--- src/rtl/test_mem_server_mem_resp_queue.sv ---
// Circular response FIFO of p_depth entries with valid/ready on both sides.
// Latency: an entry enqueued at an edge is visible at the head the following cycle.
// Backpressure: enq_rdy drops when full; the head and deq_dat hold while deq_rdy is low.
module mem_resp_queue #(
    parameter int p_depth = 4,
    parameter int p_width = 8
) (
    input  logic               clk,
    input  logic               rst,
    input  logic               enq_vld,
    output logic               enq_rdy,
    input  logic [p_width-1:0] enq_dat,
    output logic               deq_vld,
    input  logic               deq_rdy,
    output logic [p_width-1:0] deq_dat,
    output logic               full,
    output logic               empty
);
    localparam int PW = (p_depth > 1) ? $clog2(p_depth) : 1;
    localparam int CW = $clog2(p_depth + 1);

    logic [p_width-1:0] buf_q [p_depth];
    logic [PW-1:0]      wr_ptr_q, wr_ptr_d, rd_ptr_q, rd_ptr_d;
    logic [CW-1:0]      cnt_q, cnt_d;
    logic               enq_fire, deq_fire;

    function automatic logic [PW-1:0] ptr_next(input logic [PW-1:0] p);
        return (p == PW'(p_depth - 1)) ? '0 : p + PW'(1);
    endfunction

    assign full     = (cnt_q == CW'(p_depth));
    assign empty    = (cnt_q == '0);
    assign enq_rdy  = !full;
    assign deq_vld  = !empty;
    assign enq_fire = enq_vld && enq_rdy;
    assign deq_fire = deq_vld && deq_rdy;
    // Empty queue presents zero so the response bus is clean after reset.
    assign deq_dat  = empty ? '0 : buf_q[rd_ptr_q];

    always_comb begin
        wr_ptr_d = enq_fire ? ptr_next(wr_ptr_q) : wr_ptr_q;
        rd_ptr_d = deq_fire ? ptr_next(rd_ptr_q) : rd_ptr_q;
        cnt_d    = cnt_q + CW'(enq_fire) - CW'(deq_fire);
    end

    always_ff @(posedge clk) begin
        if (rst) begin
            wr_ptr_q <= '0;
            rd_ptr_q <= '0;
            cnt_q    <= '0;
        end else begin
            wr_ptr_q <= wr_ptr_d;
            rd_ptr_q <= rd_ptr_d;
            cnt_q    <= cnt_d;
        end
    end

    always_ff @(posedge clk) begin
        if (enq_fire) begin
            buf_q[wr_ptr_q] <= enq_dat;
        end
    end

endmodule

--- config.mk ---
export PLATFORM = asap7
export DESIGN_NAME = mem_resp_queue
export DESIGN_NICKNAME = d
export VERILOG_FILES = /design/src/rtl/test_mem_server_mem_resp_queue.sv
export SDC_FILE = /design/constraint.sdc
export NUM_CORES = 1
export LEC_CHECK = 0
export ABC_CLOCK_PERIOD_IN_PS = 399
export BUFFER_PORTS_ARGS = -buffer_cell BUFx3_ASAP7_75t_R
export CAP_MARGIN = 5
export CORE_MARGIN = 0.75
export CORE_UTILIZATION = 28
export CORNER = TC
export DETAILED_ROUTE_END_ITERATION = 12
export PLACE_DENSITY = 0.44
export SLEW_MARGIN = 15
export SYNTH_ARGS = -nofsm -noshare
export SYNTH_HDL_FRONTEND = slang
export SYNTH_SLANG_ARGS = --single-unit
--- constraint.sdc ---
# times in ps, capacitances in fF
create_clock -name clk -period 399 [get_ports clk]
set_input_delay 19.95 -clock clk [delete_from_list [all_inputs] [get_ports clk]]
set_output_delay 19.95 -clock clk [all_outputs]
set_load 1 [all_outputs]
--- asap7_excerpts/config.mk ---
# Excerpt of asap7/config.mk
# A value set with ?= is a default, which the design's own settings replace.
export DONT_USE_CELLS          = *x1p*_ASAP7* *xp*_ASAP7*
export DONT_USE_CELLS          += SDF* ICG*
export IO_PLACER_H             ?= M4
export IO_PLACER_V             ?= M5
export MIN_ROUTING_LAYER       ?= M2
export MIN_CLK_ROUTING_LAYER   ?= M4
export MAX_ROUTING_LAYER       ?= M7
--- asap7_excerpts/tech.lef ---
# Excerpt of asap7/lef/asap7_tech_1x_201209.lef
LAYER M2
  TYPE ROUTING ;
  DIRECTION HORIZONTAL ;
  WIDTH 0.018 ;
  PITCH 0.045 0.036 ;
END M2
LAYER M3
  TYPE ROUTING ;
  DIRECTION VERTICAL ;
  PITCH 0.036 ;
  WIDTH 0.018 ;
END M3
LAYER M4
  TYPE ROUTING ;
  DIRECTION HORIZONTAL ;
  PITCH 0.048 ;
  WIDTH 0.024 ;
END M4
LAYER M5
  TYPE ROUTING ;
  DIRECTION VERTICAL ;
  PITCH 0.048 ;
  WIDTH 0.024 ;
END M5
LAYER M6
  TYPE ROUTING ;
  DIRECTION HORIZONTAL ;
  PITCH 0.064 ;
  WIDTH 0.032 ;
END M6
LAYER M7
  TYPE ROUTING ;
  DIRECTION VERTICAL ;
  PITCH 0.064 ;
  WIDTH 0.032 ;
  TYPE ROUTING ;
  DIRECTION VERTICAL ;
END M7
# Excerpt of asap7/lef/asap7sc7p5t_28_R_1x_220121a.lef
SITE asap7sc7p5t
  CLASS CORE ;
  SIZE 0.054 BY 0.270 ;
END asap7sc7p5t
--- asap7_excerpts/setRC.tcl ---
# Excerpt of asap7/setRC.tcl
# kohm/um and fF/um, for estimates until the routed wires are extracted.
set_layer_rc -layer M2 -resistance 4.62311E-02 -capacitance 1.84542E-01
set_layer_rc -layer M3 -resistance 3.63251E-02 -capacitance 1.53955E-01
set_layer_rc -layer M4 -resistance 2.03083E-02 -capacitance 1.89434E-01
set_layer_rc -layer M5 -resistance 1.93005E-02 -capacitance 1.71593E-01
set_layer_rc -layer M6 -resistance 1.18619E-02 -capacitance 1.76146E-01
set_layer_rc -layer M7 -resistance 1.25311E-02 -capacitance 1.47030E-01
set_wire_rc -signal -resistance 3.23151E-02 -capacitance 1.73323E-01
set_wire_rc -clock -resistance 5.13971E-02 -capacitance 1.44549E-01
--- asap7_excerpts/cells.lib ---
/* An excerpt, not the whole library; the values are those that the flow read. It holds, for a
   selection of cell families, the type with the most total area after synthesis of the first run.
   Some cells of the worst setup path after layout of the first run are included. Delay tables are
   given for some arcs of that path, cut to the rows and columns near its slews and loads. All files
   have the units and conditions of the first. Everything else is left out. */
/* asap7/lib/NLDM/asap7sc7p5t_AO_RVT_TT_nldm_211120.lib.gz */
library (asap7sc7p5t_AO_RVT_TT_nldm_211120) {
  delay_model : table_lookup;
  capacitive_load_unit (1,ff);
  leakage_power_unit : "1pW";
  time_unit : "1ps";
  voltage_unit : "1V";
  nom_temperature : 25;
  nom_voltage : 0.7;
  operating_conditions (PVT_0P7V_25C) {
    process : 1;
    temperature : 25;
    voltage : 0.7;
  }
  cell (AO21x1_ASAP7_75t_R) {
    area : 0.08748;
    leakage_power () {
      value : 121.333;
    }
    pin (Y) {
      direction : output;
      function : "(A1 * A2) + (B)";
    }
    pin (A1) {
      direction : input;
      capacitance : 0.556025;
    }
    pin (A2) {
      direction : input;
      capacitance : 0.57002;
    }
    pin (B) {
      direction : input;
      capacitance : 0.570737;
    }
  }
}
/* asap7/lib/NLDM/asap7sc7p5t_INVBUF_RVT_TT_nldm_220122.lib.gz */
library (asap7sc7p5t_INVBUF_RVT_TT_nldm_211120) {
  lu_table_template (delay_template_7x7_x1) {
    variable_1 : input_net_transition;
    variable_2 : total_output_net_capacitance;
  }
  cell (BUFx3_ASAP7_75t_R) {
    area : 0.08748;
    pin (Y) {
      direction : output;
      function : "A";
      timing () {
        related_pin : "A";
        timing_sense : positive_unate;
        timing_type : combinational;
        cell_fall (delay_template_7x7_x1) {
          index_1 ("5, 10, 20");
          index_2 ("1.44, 2.88");
          values ( \
            "16.6395, 18.8667", \
            "18.3329, 20.5664", \
            "22.0225, 24.2364" \
          );
        }
      }
    }
    pin (A) {
      direction : input;
      capacitance : 0.62959;
    }
  }
  cell (INVx1_ASAP7_75t_R) {
    area : 0.04374;
    pin (Y) {
      direction : output;
      function : "!A";
      timing () {
        related_pin : "A";
        timing_sense : negative_unate;
        timing_type : combinational;
        cell_fall (delay_template_7x7_x1) {
          index_1 ("20, 40, 80");
          index_2 ("2.88, 5.76");
          values ( \
            "18.4017, 27.697", \
            "24.5832, 35.049", \
            "33.1966, 47.1425" \
          );
        }
      }
    }
    pin (A) {
      direction : input;
      capacitance : 0.619928;
    }
  }
}
/* asap7/lib/NLDM/asap7sc7p5t_OA_RVT_TT_nldm_211120.lib.gz */
library (asap7sc7p5t_OA_RVT_TT_nldm_211120) {
  lu_table_template (delay_template_7x7_x1) {
    variable_1 : input_net_transition;
    variable_2 : total_output_net_capacitance;
  }
  cell (OA211x2_ASAP7_75t_R) {
    area : 0.11664;
    leakage_power () {
      value : 158.446;
    }
    pin (Y) {
      direction : output;
      function : "(A1 * B * C) + (A2 * B * C)";
    }
    pin (A1) {
      direction : input;
      capacitance : 0.488092;
    }
    pin (A2) {
      direction : input;
      capacitance : 0.516908;
    }
    pin (B) {
      direction : input;
      capacitance : 0.393812;
    }
    pin (C) {
      direction : input;
      capacitance : 0.404454;
    }
  }
  cell (OA21x2_ASAP7_75t_R) {
    area : 0.10206;
    pin (Y) {
      direction : output;
      function : "(A1 * B) + (A2 * B)";
      timing () {
        related_pin : "A1";
        timing_sense : positive_unate;
        timing_type : combinational;
        cell_fall (delay_template_7x7_x1) {
          index_1 ("5, 10, 20");
          index_2 ("1.44, 2.88, 5.76");
          values ( \
            "23.8591, 27.3456, 33.0815", \
            "25.1168, 28.5936, 34.3381", \
            "27.6404, 31.1131, 36.8611" \
          );
        }
      }
    }
    pin (A1) {
      direction : input;
      capacitance : 0.554684;
    }
    pin (A2) {
      direction : input;
      capacitance : 0.584891;
    }
    pin (B) {
      direction : input;
      capacitance : 0.572654;
    }
  }
}
/* asap7/lib/NLDM/asap7sc7p5t_SEQ_RVT_TT_nldm_220123.lib */
library (asap7sc7p5t_SEQ_RVT_TT_nldm_220123) {
  lu_table_template (delay_template_7x7) {
    variable_1 : input_net_transition;
    variable_2 : total_output_net_capacitance;
  }
  cell (DFFHQNx1_ASAP7_75t_R) {
    area : 0.2916;
    leakage_power () {
      value : 229.737;
    }
    pin (QN) {
      direction : output;
      function : "IQN";
      timing () {
        related_pin : "CLK";
        timing_sense : non_unate;
        timing_type : rising_edge;
        cell_rise (delay_template_7x7) {
          index_1 ("10, 20, 40, 80");
          index_2 ("2.88, 5.76, 11.52");
          values ( \
            "61.4278, 74.7336, 98.3684", \
            "64.6866, 77.9935, 101.628", \
            "70.0953, 83.3979, 107.046", \
            "77.5282, 90.8352, 114.478" \
          );
        }
      }
    }
    pin (CLK) {
      direction : input;
      capacitance : 0.474736;
    }
    pin (D) {
      direction : input;
      capacitance : 0.558822;
    }
    ff (IQN,IQNN) {
      clocked_on : "CLK";
      next_state : "!D";
    }
  }
}
# Cells and area after synthesis of the first run, for the excerpt's cell types
[synth_cells_by_type]
columns = ["cell_type", "n", "area_um2"]
rows = [
  ["DFFHQNx1", 41, 11.956],
  ["AO21x1", 29, 2.537],
  ["OA211x2", 21, 2.449],
  ["INVx1", 31, 1.356],
  ["OA21x2", 9, 0.919],
  ["BUFx3", 1, 0.087],
  ["types not in the excerpt (22)", 96, 9.929],
  ["all cells", 228, 29.233],
]

# Slew, load and delay along the final worst setup path of the first run
# With extracted wires. A load is pins plus wire; the timer also models wire resistance, so a delay can differ from the table's value at that load.
[layout_path_start]
path_type = "register -> output"
launch_clk_at_ps = 54.9
[layout_arcs]
columns = ["cell_type", "arc", "edge_in_out", "wire_delay_in_ps", "in_slew_ps", "fanout", "load_fF", "cell_delay_ps", "out_arrival_ps"]
rows = [
  ["DFFHQNx1", "CLK to QN", "rise to rise", 0.0, 39.1, 9, 6.08, 83.9, 138.8],
  ["INVx1", "A to Y", "rise to fall", 1.2, 65.5, 8, 5.47, 40.9, 180.9],
  ["OA211x2", "C to Y", "fall to fall", 0.9, 51.9, 1, 0.97, 52.7, 234.5],
  ["OA21x2", "A1 to Y", "fall to fall", 0.1, 14.3, 1, 1.33, 25.9, 260.5],
  ["BUFx3", "A to Y", "fall to fall", 0.2, 10.9, 1, 1.16, 18.2, 278.9],
]
[layout_capture]
arrival_ps = 279.0
required_ps = 379.1
setup_slack_ps = 100.0

==> summary.txt, run 1 <==
status = finished clean
synth top area cells = DFFHQNx1 41%, AO21x1 8.7%, OA211x2 8.4%, NOR2x1 6.3%, AND3x1 5.7%
CP endpoint kind = output port
H-tree depth = 2
required time of the critical path = 379 ps
FMAX = 3340 MHz
Vias = 1989
Power Total = 0.000581 W
post-route DRC violation count = 0
final hold vios = 0
CTS resizes = 0
leakage power total = 27.1 nW
max_slew headroom = 0.625
Synth Cell Area = 29.2 µm²
leading area contributor after synthesis = DFFHQNx1
Synth Area per Inst = 0.128 µm²
global-route wire length before repair = 900 µm
WS Path Type = flip-flop to output port
final WL = 585 µm
Detailed Place HPWL = 376 µm
Combinational Power Share = 0.429
hold buffer count at cts = 19
setup violators final = 0
number of diodes = 0
Final TNS setup = 0 ps
dpl cell area = 31.7 µm²
CTS tree = done
DRT Pass-1 Iters = 2
initial DRC count = 31
Yosys cell types = 28
CP arrival = 279 ps
clk root buf = BUFx2
max cap viols = 0
core area = 102 µm²
Mapped Nets = 241
Worst Skew = 5.52 ps
clock share of power = 0.107
P&R area growth vs syn = 15.5%
power density cells = 17200 nW/µm²
number of synthesized register bits = 41
largest net degree at the start of global routing = 33
Longest Clk Path Bufs = 2
critical path startpoint category = flip-flop
Avg WL per Cell = 1.72 µm
global route total overflow = 0
Worst-Skew Late Latency = 55 ps
GR Util All Layers = 0.0542
clock-pin slew on the worst setup and hold paths = 39 ps
die width = 11.7 µm
VDD IR-drop max = 3140 µV
Initial Utilization = 0.287
# fillers = 531
sequential fraction of design power = 0.463
vias in the first global route = 1762
Ports = 24
unrepaired setup endpoints after global routing = no
Final Util = 0.331
sw frac = 0.327
pins over their slew limit = 0
sequential share of the synthesized area = 0.409
crit path max fanout = 9
Min Hold Slack = 6.98 ps
Least-Margin Pin Slew = 120 ps
Final nets = 278
worst hold-check path type = input port to flip-flop
CTS Buf Count = 5
top-area cell type share of the netlist area = 0.409
Row Count = 37
Switch Pwr = 0.000190 W
buffers added on ports = 23
Clock Sinks = 41
postcts setup bufs = 0
commonest non-fill, non-tap cell in the layout = DFFHQNx1
internal power = 0.000391 W
most frequent cells in the layout = 41 x DFFHQNx1, 31 x INVx1, 29 x AO21x1, 26 x BUFx2, 24 x BUFx3
gp weighted congestion = 0.518
ANT nets after route = 0
Via density = 5.85
Ys Warns = 1
die height = 11.7 µm
r2r setup slk = 100 ps
share of layout cells above drive strength 1 = 0.383
cell count after synthesis = 228
die footprint = 137 µm²
post-route cell area = 33.8 µm²
Tcrit/Tclk final = 0.749
Final Critical Period = 299 ps
synthesized netlist by cell type:
master / number
FAx1: 1
NOR2x1: 21
DFFHQNx1: 41
NAND2x2: 3
BUFx6f: 5
OR3x2: 1
NOR2x2: 1
BUFx12f: 2
NAND2x1: 17
AOI21x1: 1
BUFx2: 5
OA211x2: 21
INVx2: 1
XNOR2x2: 4
BUFx4f: 1
OR2x2: 2
OAI21x1: 1
AND2x2: 3
OR3x1: 1
OA21x2: 9
AO21x1: 29
AND3x1: 19
AND3x2: 1
AO21x2: 4
AOI211x1: 1
XNOR2x1: 1
INVx1: 31
BUFx3: 1
final timing paths:
kind                     from          end  cells after the start
setup reg to reg     cnt_q[1]     cnt_q[2]                      7
hold reg to reg   buf_q[2][5]  buf_q[2][5]                      2
hold / removal        deq_rdy     cnt_q[0]                      4
setup / recovery    flip-flop   deq_dat[2]                      4
per-layer routing:
| metal | routed length [µm] | track usage | vias to the layer above | part of all wire |
|---|---|---|---|---|
| M1 | - | - | 818 | - |
| M2 | 269 | 0.129 | 1089 | 0.46 |
| M3 | 269 | 0.0994 | 58 | 0.46 |
| M4 | 20 | 0.0147 | 24 | 0.034 |
| M5 | 26 | 0.0232 | 0 | 0.044 |
| M6 | 0 | 0 | 0 | 0 |
| M7 | 0 | 0 | - | 0 |
worst max-delay path, stage by stage (launching register included):
cell	delay, ps
DFFHQNx1	84
INVx1	41
OA211x2	53
OA21x2	26
BUFx3	18
layout make-up:
class / instances / area [µm²] / area share
clock buffer: 7 / 0.554 / 0.0164
clock inverter: 1 / 0.0729 / 0.00216
inverter: 32 / 1.41 / 0.0419
multi-input combinational: 141 / 14.0 / 0.416
sequential: 41 / 12.0 / 0.354
tap: 74 / 2.16 / 0.0639
timing repair buffer: 44 / 3.56 / 0.105
power groups by stage:
stage	Combinational, W	Sequential (W)	Clock, W
2_1_floorplan	0.000221	0.000266	0
3_3_place_gp	0.000247	0.000276	0
3_5_place_dp	0.000247	0.000276	0
4_1_cts	0.000252	0.000270	0.0000637
5_1_grt	0.000263	0.000273	0.0000681
6_report	0.000249	0.000269	0.0000624
per-stage QoR:
stage / cells / setup WS [ps]
3_3_place_gp: 312 / 104
2_1_floorplan: 228 / 99.9
5_1_grt: 340 / 83.3
4_1_cts: 339 / 92.7
3_5_place_dp: 312 / 102
6_report: 340 / 100
flip-flops by register name, summed over array words and instances, names as in the netlist, named ones only:
register and cells:
wr_ptr_q 2, rd_ptr_q 2, cnt_q 3, buf_q 32
cell families after synthesis:
family          after synthesis  share of synthesized area
xor+xnor                      5                     0.0279
flops                        41                      0.409
compound gates               66                      0.230
simple gates                 69                      0.215
buf+inv                      46                      0.111
fa+ha+maj                     1                    0.00698
(Power assumes the default switching activity.)
==> run 2: changes to the inputs <==
- ABC_AREA: default -> 1
- ABC_CLOCK_PERIOD_IN_PS: 399 -> 310
- clock period: 399 -> 310 ps (I/O delays scaled with it)
==> run 2 against run 1 <==
Non-clock buffer count increased by 3; synthesized cell count decreased by 11%; worst setup slack got worse by 77 ps; total power increased by 41%; clock skew decreased by 1.4 ps.
==> summary.txt, run 2 <==
Row Count = 36
CP arrival = 271 ps
FMAX = 3490 MHz
status = finished clean
clock-pin slew on the worst setup and hold paths = 38 ps
Initial Utilization = 0.285
ys async rst share = 0
worst hold-check path type = input port to flip-flop
die footprint = 130 µm²
Ys Warns = 1
share of layout cells above drive strength 1 = 0.281
most instantiated library cell after synthesis = AO21x1
Least-Margin Pin Slew = 127 ps
number of diodes = 0
CTS Buf Count = 5
number of synthesized register bits = 41
Worst Skew = 4.16 ps
leakage power total = 26.4 nW
Vias = 1952
Longest Clk Path Bufs = 2
WL M2 = 258 µm
GR Util All Layers = 0.0587
Yosys cell types = 17
die width = 11.4 µm
Synth Area per Inst = 0.135 µm²
power density cells = 24400 nW/µm²
ANT nets after route = 0
Avg WL per Cell = 1.82 µm
Clock Sinks = 41
max_slew headroom = 0.602
vias in the first global route = 1800
M4 routed wirelength = 31 µm
top flop regs = buf_q: 32 flops, cnt_q: 3 flops
sequential share of the synthesized area = 0.436
max cap viols = 0
Final Critical Period = 287 ps
gp weighted congestion = 0.523
pre-CTS setup slack = 26.1 ps
Worst-Skew Late Latency = 54 ps
core area = 96.1 µm²
Synth Cell Area = 27.4 µm²
Mapped Nets = 216
top-area cell type share of the netlist area = 0.436
global route total overflow = 0
pins over their slew limit = 0
crit path max fanout = 16
synth top area cells = DFFHQNx1 44%, AO21x1 21%, OAI21x1 15%, AOI21x1 4.3%, INVx1 2.7%
setup violators final = 0
Tcrit/Tclk final = 0.925
Ports = 24
CP endpoint kind = output port
Final nets = 261
Most flops, register = buf_q
initial DRC count = 29
largest net degree at the start of global routing = 20
synth cell count leaders = 66 x AO21x1, 41 x DFFHQNx1, 36 x OAI21x1
most frequent cells in the layout = 66 x AO21x1, 41 x DFFHQNx1, 36 x OAI21x1, 32 x BUFx3, 20 x BUFx2
final WL = 583 µm
Min Hold Slack = 3.38 ps
final hold vios = 0
unrepaired setup endpoints after global routing = no
buffers added on ports = 23
VDD IR-drop max = 4130 µV
WS Path Type = flip-flop to output port
post-route DRC violation count = 0
leading area contributor after synthesis = DFFHQNx1
commonest non-fill, non-tap cell in the layout = AO21x1
cell count after synthesis = 203
Via density = 6.08
Largest register FFs = 32
Detailed Place HPWL = 405 µm
die height = 11.4 µm
Final WS setup = 23.2 ps
DRT Pass-1 Iters = 3
P&R area growth vs syn = 22.2%
CTS tree = done
H-tree depth = 2
Top FF cell, synth = DFFHQNx1
required time of the critical path = 295 ps
critical path startpoint category = flip-flop
clk root buf = BUFx2
global-route wire length before repair = 909 µm
WL M3 = 283 µm
Final TNS setup = 0 ps
[run 2: changes by cell type after synthesis, moves of 4 or more]
cell     change
AO21x1      +37
OAI21x1     +35
OA211x2     -21
AND3x1      -19
NAND2x1     -15
NOR2x1      -15
INVx1       -14
AOI21x1      +9
BUFx6f       -5
OA21x2       -5
AO21x2       -4
XNOR2x2      -4
[run 2: worst paths after layout]
| path | start | endpoint | slack (ps) | cells past startpoint |
|---|---|---|---|---|
| setup / recovery | flip-flop | deq_dat[3] | 23 | 5 |
| hold / removal | rst | cnt_q[0] | 3 | 5 |
| setup reg to reg | cnt_q[1] | cnt_q[1] | 23 | 6 |
| hold reg to reg | buf_q[3][3] | buf_q[3][3] | 61 | 2 |
[run 2: cells by family after synthesis]
group           count (synthesis)  synth area share
buf+inv                        26            0.0521
simple gates                   17            0.0713
flops                          41             0.436
fa+ha+maj                       1           0.00745
compound gates                116             0.421
xor+xnor                        2            0.0117
[run 2: timing repair]
item                                    in CTS  in global routing
gates resized for setup                      0                  1
endpoints found under the setup margin       0                  2
hold endpoints to repair                    38                 10
hold buffers                                12                  3
setup buffers                                0                  0
[run 2: power breakdown]
group | internal, W | leakage [nW] | total (W) | switching (W)
clock network | 0.0000327 | 0.801 | 0.0000863 | 0.0000536
logic | 0.000194 | 16.2 | 0.000395 | 0.000201
registers | 0.000292 | 9.37 | 0.000337 | 0.0000454
[run 2: layout make-up]
cell class / instances / area (µm²)
Multi-Input combinational cell: 136 / 14.1
Timing Repair Buffer: 47 / 3.89
Sequential cell: 41 / 12.0
Fill cell: 465 / 62.6
Tap cell: 72 / 2.10
Clock buffer: 6 / 0.569
Inverter: 17 / 0.744
Clock inverter: 2 / 0.146
[run 2: critical path, cell delays in order (launching register included)]
cell,delay (ps)
DFFHQNx1,61
INVx1,52
AO21x1,40
AO21x1,24
AOI21x1,15
BUFx3,23
[run 2: routing by layer]
metal  vias up  GRT usage  share of wire
M7           -          0              0
M6           0          0              0
M5           0     0.0129          0.015
M4          15     0.0182          0.053
M3          63      0.116           0.49
M2        1086      0.138           0.44
M1         788          -              -
[run 2: stage by stage]
stage / instance area, µm² / utilization / std cells / power [W]
finish: 33.5 / 0.349 / 321 / 0.000819
detailed placement: 31.6 / 0.329 / 298 / 0.000742
floorplan: 27.4 / - / 203 / 0.000644
CTS: 33.2 / 0.346 / 318 / 0.000824
global route: 33.5 / 0.349 / 321 / 0.000854
global placement: 31.6 / 0.329 / 298 / 0.000741
==> run 3: changes to the inputs <==
- CELL_PAD_IN_SITES_DETAIL_PLACEMENT: default -> 1
- CELL_PAD_IN_SITES_GLOBAL_PLACEMENT: default -> 1
- PLACE_DENSITY: 0.44 -> 0.52
==> run 3 against run 2 <==
Sequential share of layout area grew 0.23 points; final cell count decreased by 0.62%; critical path depth is 1 lower; register-to-register slack gained 11 ps; clock skew is 0.70 ps higher; die area is the same; total power is 0.51% lower; core utilization decreased by 0.23 points; first-iteration DRC count rose by 62%; cell area down 0.65%; global-route usage grew 0.53 points; worst setup slack improved by 1.2 ps; largest cell class unchanged.
==> summary.txt, run 3 (same netlist as run 2, synthesis figures left out) <==
Final TNS setup = 0 ps
Avg WL per Cell = 1.94 µm
post-route DRC violation count = 0
required time of the critical path = 295 ps
worst hold-check path type = input port to flip-flop
die width = 11.4 µm
max cap viols = 0
Final Util = 0.346
Vias = 1959
placed instance count = 299
final hold vios = 0
Detailed Place HPWL = 426 µm
Power Total = 0.000815 W
GR Util All Layers = 0.0641
CP endpoint kind = output port
critical path startpoint category = flip-flop
status = finished clean
initial DRC count = 47
Reg2Reg Depth = 6
CTS tree = done
CTS Buf Count = 5
post-route insts no fill = 319
Worst Skew = 4.86 ps
buffers added on ports = 23
Tcrit/Tclk final = 0.921
clock-pin slew on the worst setup and hold paths = 40 ps
postcts setup bufs = 0
die height = 11.4 µm
Final Critical Period = 286 ps
Ports = 24
H-tree depth = 2
Longest Clk Path Bufs = 2
Hold Path Depth = 4
WS Path Type = flip-flop to output port
CP arrival = 270 ps
share of layout cells above drive strength 1 = 0.271
r2r setup slk = 35 ps
unrepaired setup endpoints after global routing = no
top flop regs = buf_q: 32 flops, cnt_q: 3 flops
ANT nets after route = 0
vias in the first global route = 1954
clk root buf = BUFx2
Largest register FFs = 32
power density cells = 24500 nW/µm²
commonest non-fill, non-tap cell in the layout = AO21x1
Row Count = 36
FMAX = 3500 MHz
M4 routed wirelength = 30 µm
Worst-Skew Late Latency = 55 ps
WL M2 = 281 µm
largest net degree at the start of global routing = 20
crit path max fanout = 10
Most flops, register = buf_q
VDD IR-drop max = 4560 µV
leakage power total = 26.2 nW
die footprint = 130 µm²
core area = 96.1 µm²
global-route wire length before repair = 991 µm
Final nets = 259
most frequent cells in the layout = 66 x AO21x1, 41 x DFFHQNx1, 36 x OAI21x1, 32 x BUFx3, 18 x BUFx2
Initial Utilization = 0.285
DRT Pass-1 Iters = 2
gp weighted congestion = 0.516
global route total overflow = 0
Clock Sinks = 41
number of diodes = 0
setup violators final = 0
Via density = 6.14
pins over their slew limit = 0
max_slew headroom = 0.597
Least-Margin Pin Slew = 129 ps
final WL = 620 µm
WL M3 = 294 µm
P&R area growth vs syn = 21.4%
-- run 3: changes by cell type in the layout (fill, tap and decap cells not counted) --
cell / change
BUFx10: -1
BUFx2: -2
BUFx4f: +1
BUFx6f: +1
INVx3: -1
NOR2x1: +1
NOR2x2: -1
-- run 3: stage by stage --
stage | area, µm² | hold slack (ps) | setup slack [ps]
after floorplan | 27.4 | 11.0 | 35.4
after global placement | 31.8 | 34.9 | 41.5
after detailed placement | 31.8 | 37.6 | 33.3
after CTS | 33.3 | 2.00 | 20.2
after global routing | 33.3 | 1.36 | 9.08
final | 33.3 | 2.58 | 24.4
-- run 3: worst paths after layout --
kind	startpoint	endpoint
max	cnt_q[2]	deq_dat[2]
min	enq_dat[7]	buf_q[1][7]
max reg2reg	cnt_q[0]	cnt_q[1]
min reg2reg	buf_q[3][1]	buf_q[3][1]
-- run 3: critical path: stages, from the launching register on --
cell	delay, ps
DFFHQNx1	74
INVx1	23
NOR2x1	64
AOI21x1	26
BUFx3	25
-- run 3: metal layers --
layer  GRT usage  share of wire
M2         0.151           0.45
M3         0.125           0.47
M4        0.0195          0.048
M5        0.0156          0.021
M6             0              0
M7             0              0
-- run 3: cell type report --
cell class | count | area (µm²)
Clock buffer | 7 | 0.554
Fill cell | 574 | 62.8
Timing Repair Buffer | 45 | 3.82
Sequential cell | 41 | 12.0
Multi-Input combinational cell | 136 | 14.0
Tap cell | 72 | 2.10
Inverter | 17 | 0.744
Clock inverter | 1 | 0.0729
-- run 3: power by group --
part	switching (W)	internal, W	leakage [nW]
sequential	0.0000433	0.000292	9.37
combinational	0.000202	0.000198	16.2
clock	0.0000529	0.0000268	0.622
-- run 3: what timing repair did --
| item | in CTS | in global routing |
|---|---|---|
| hold buffers | 12 | 0 |
| endpoints found under the hold margin | 38 | 0 |
| resized for setup | 0 | 0 |
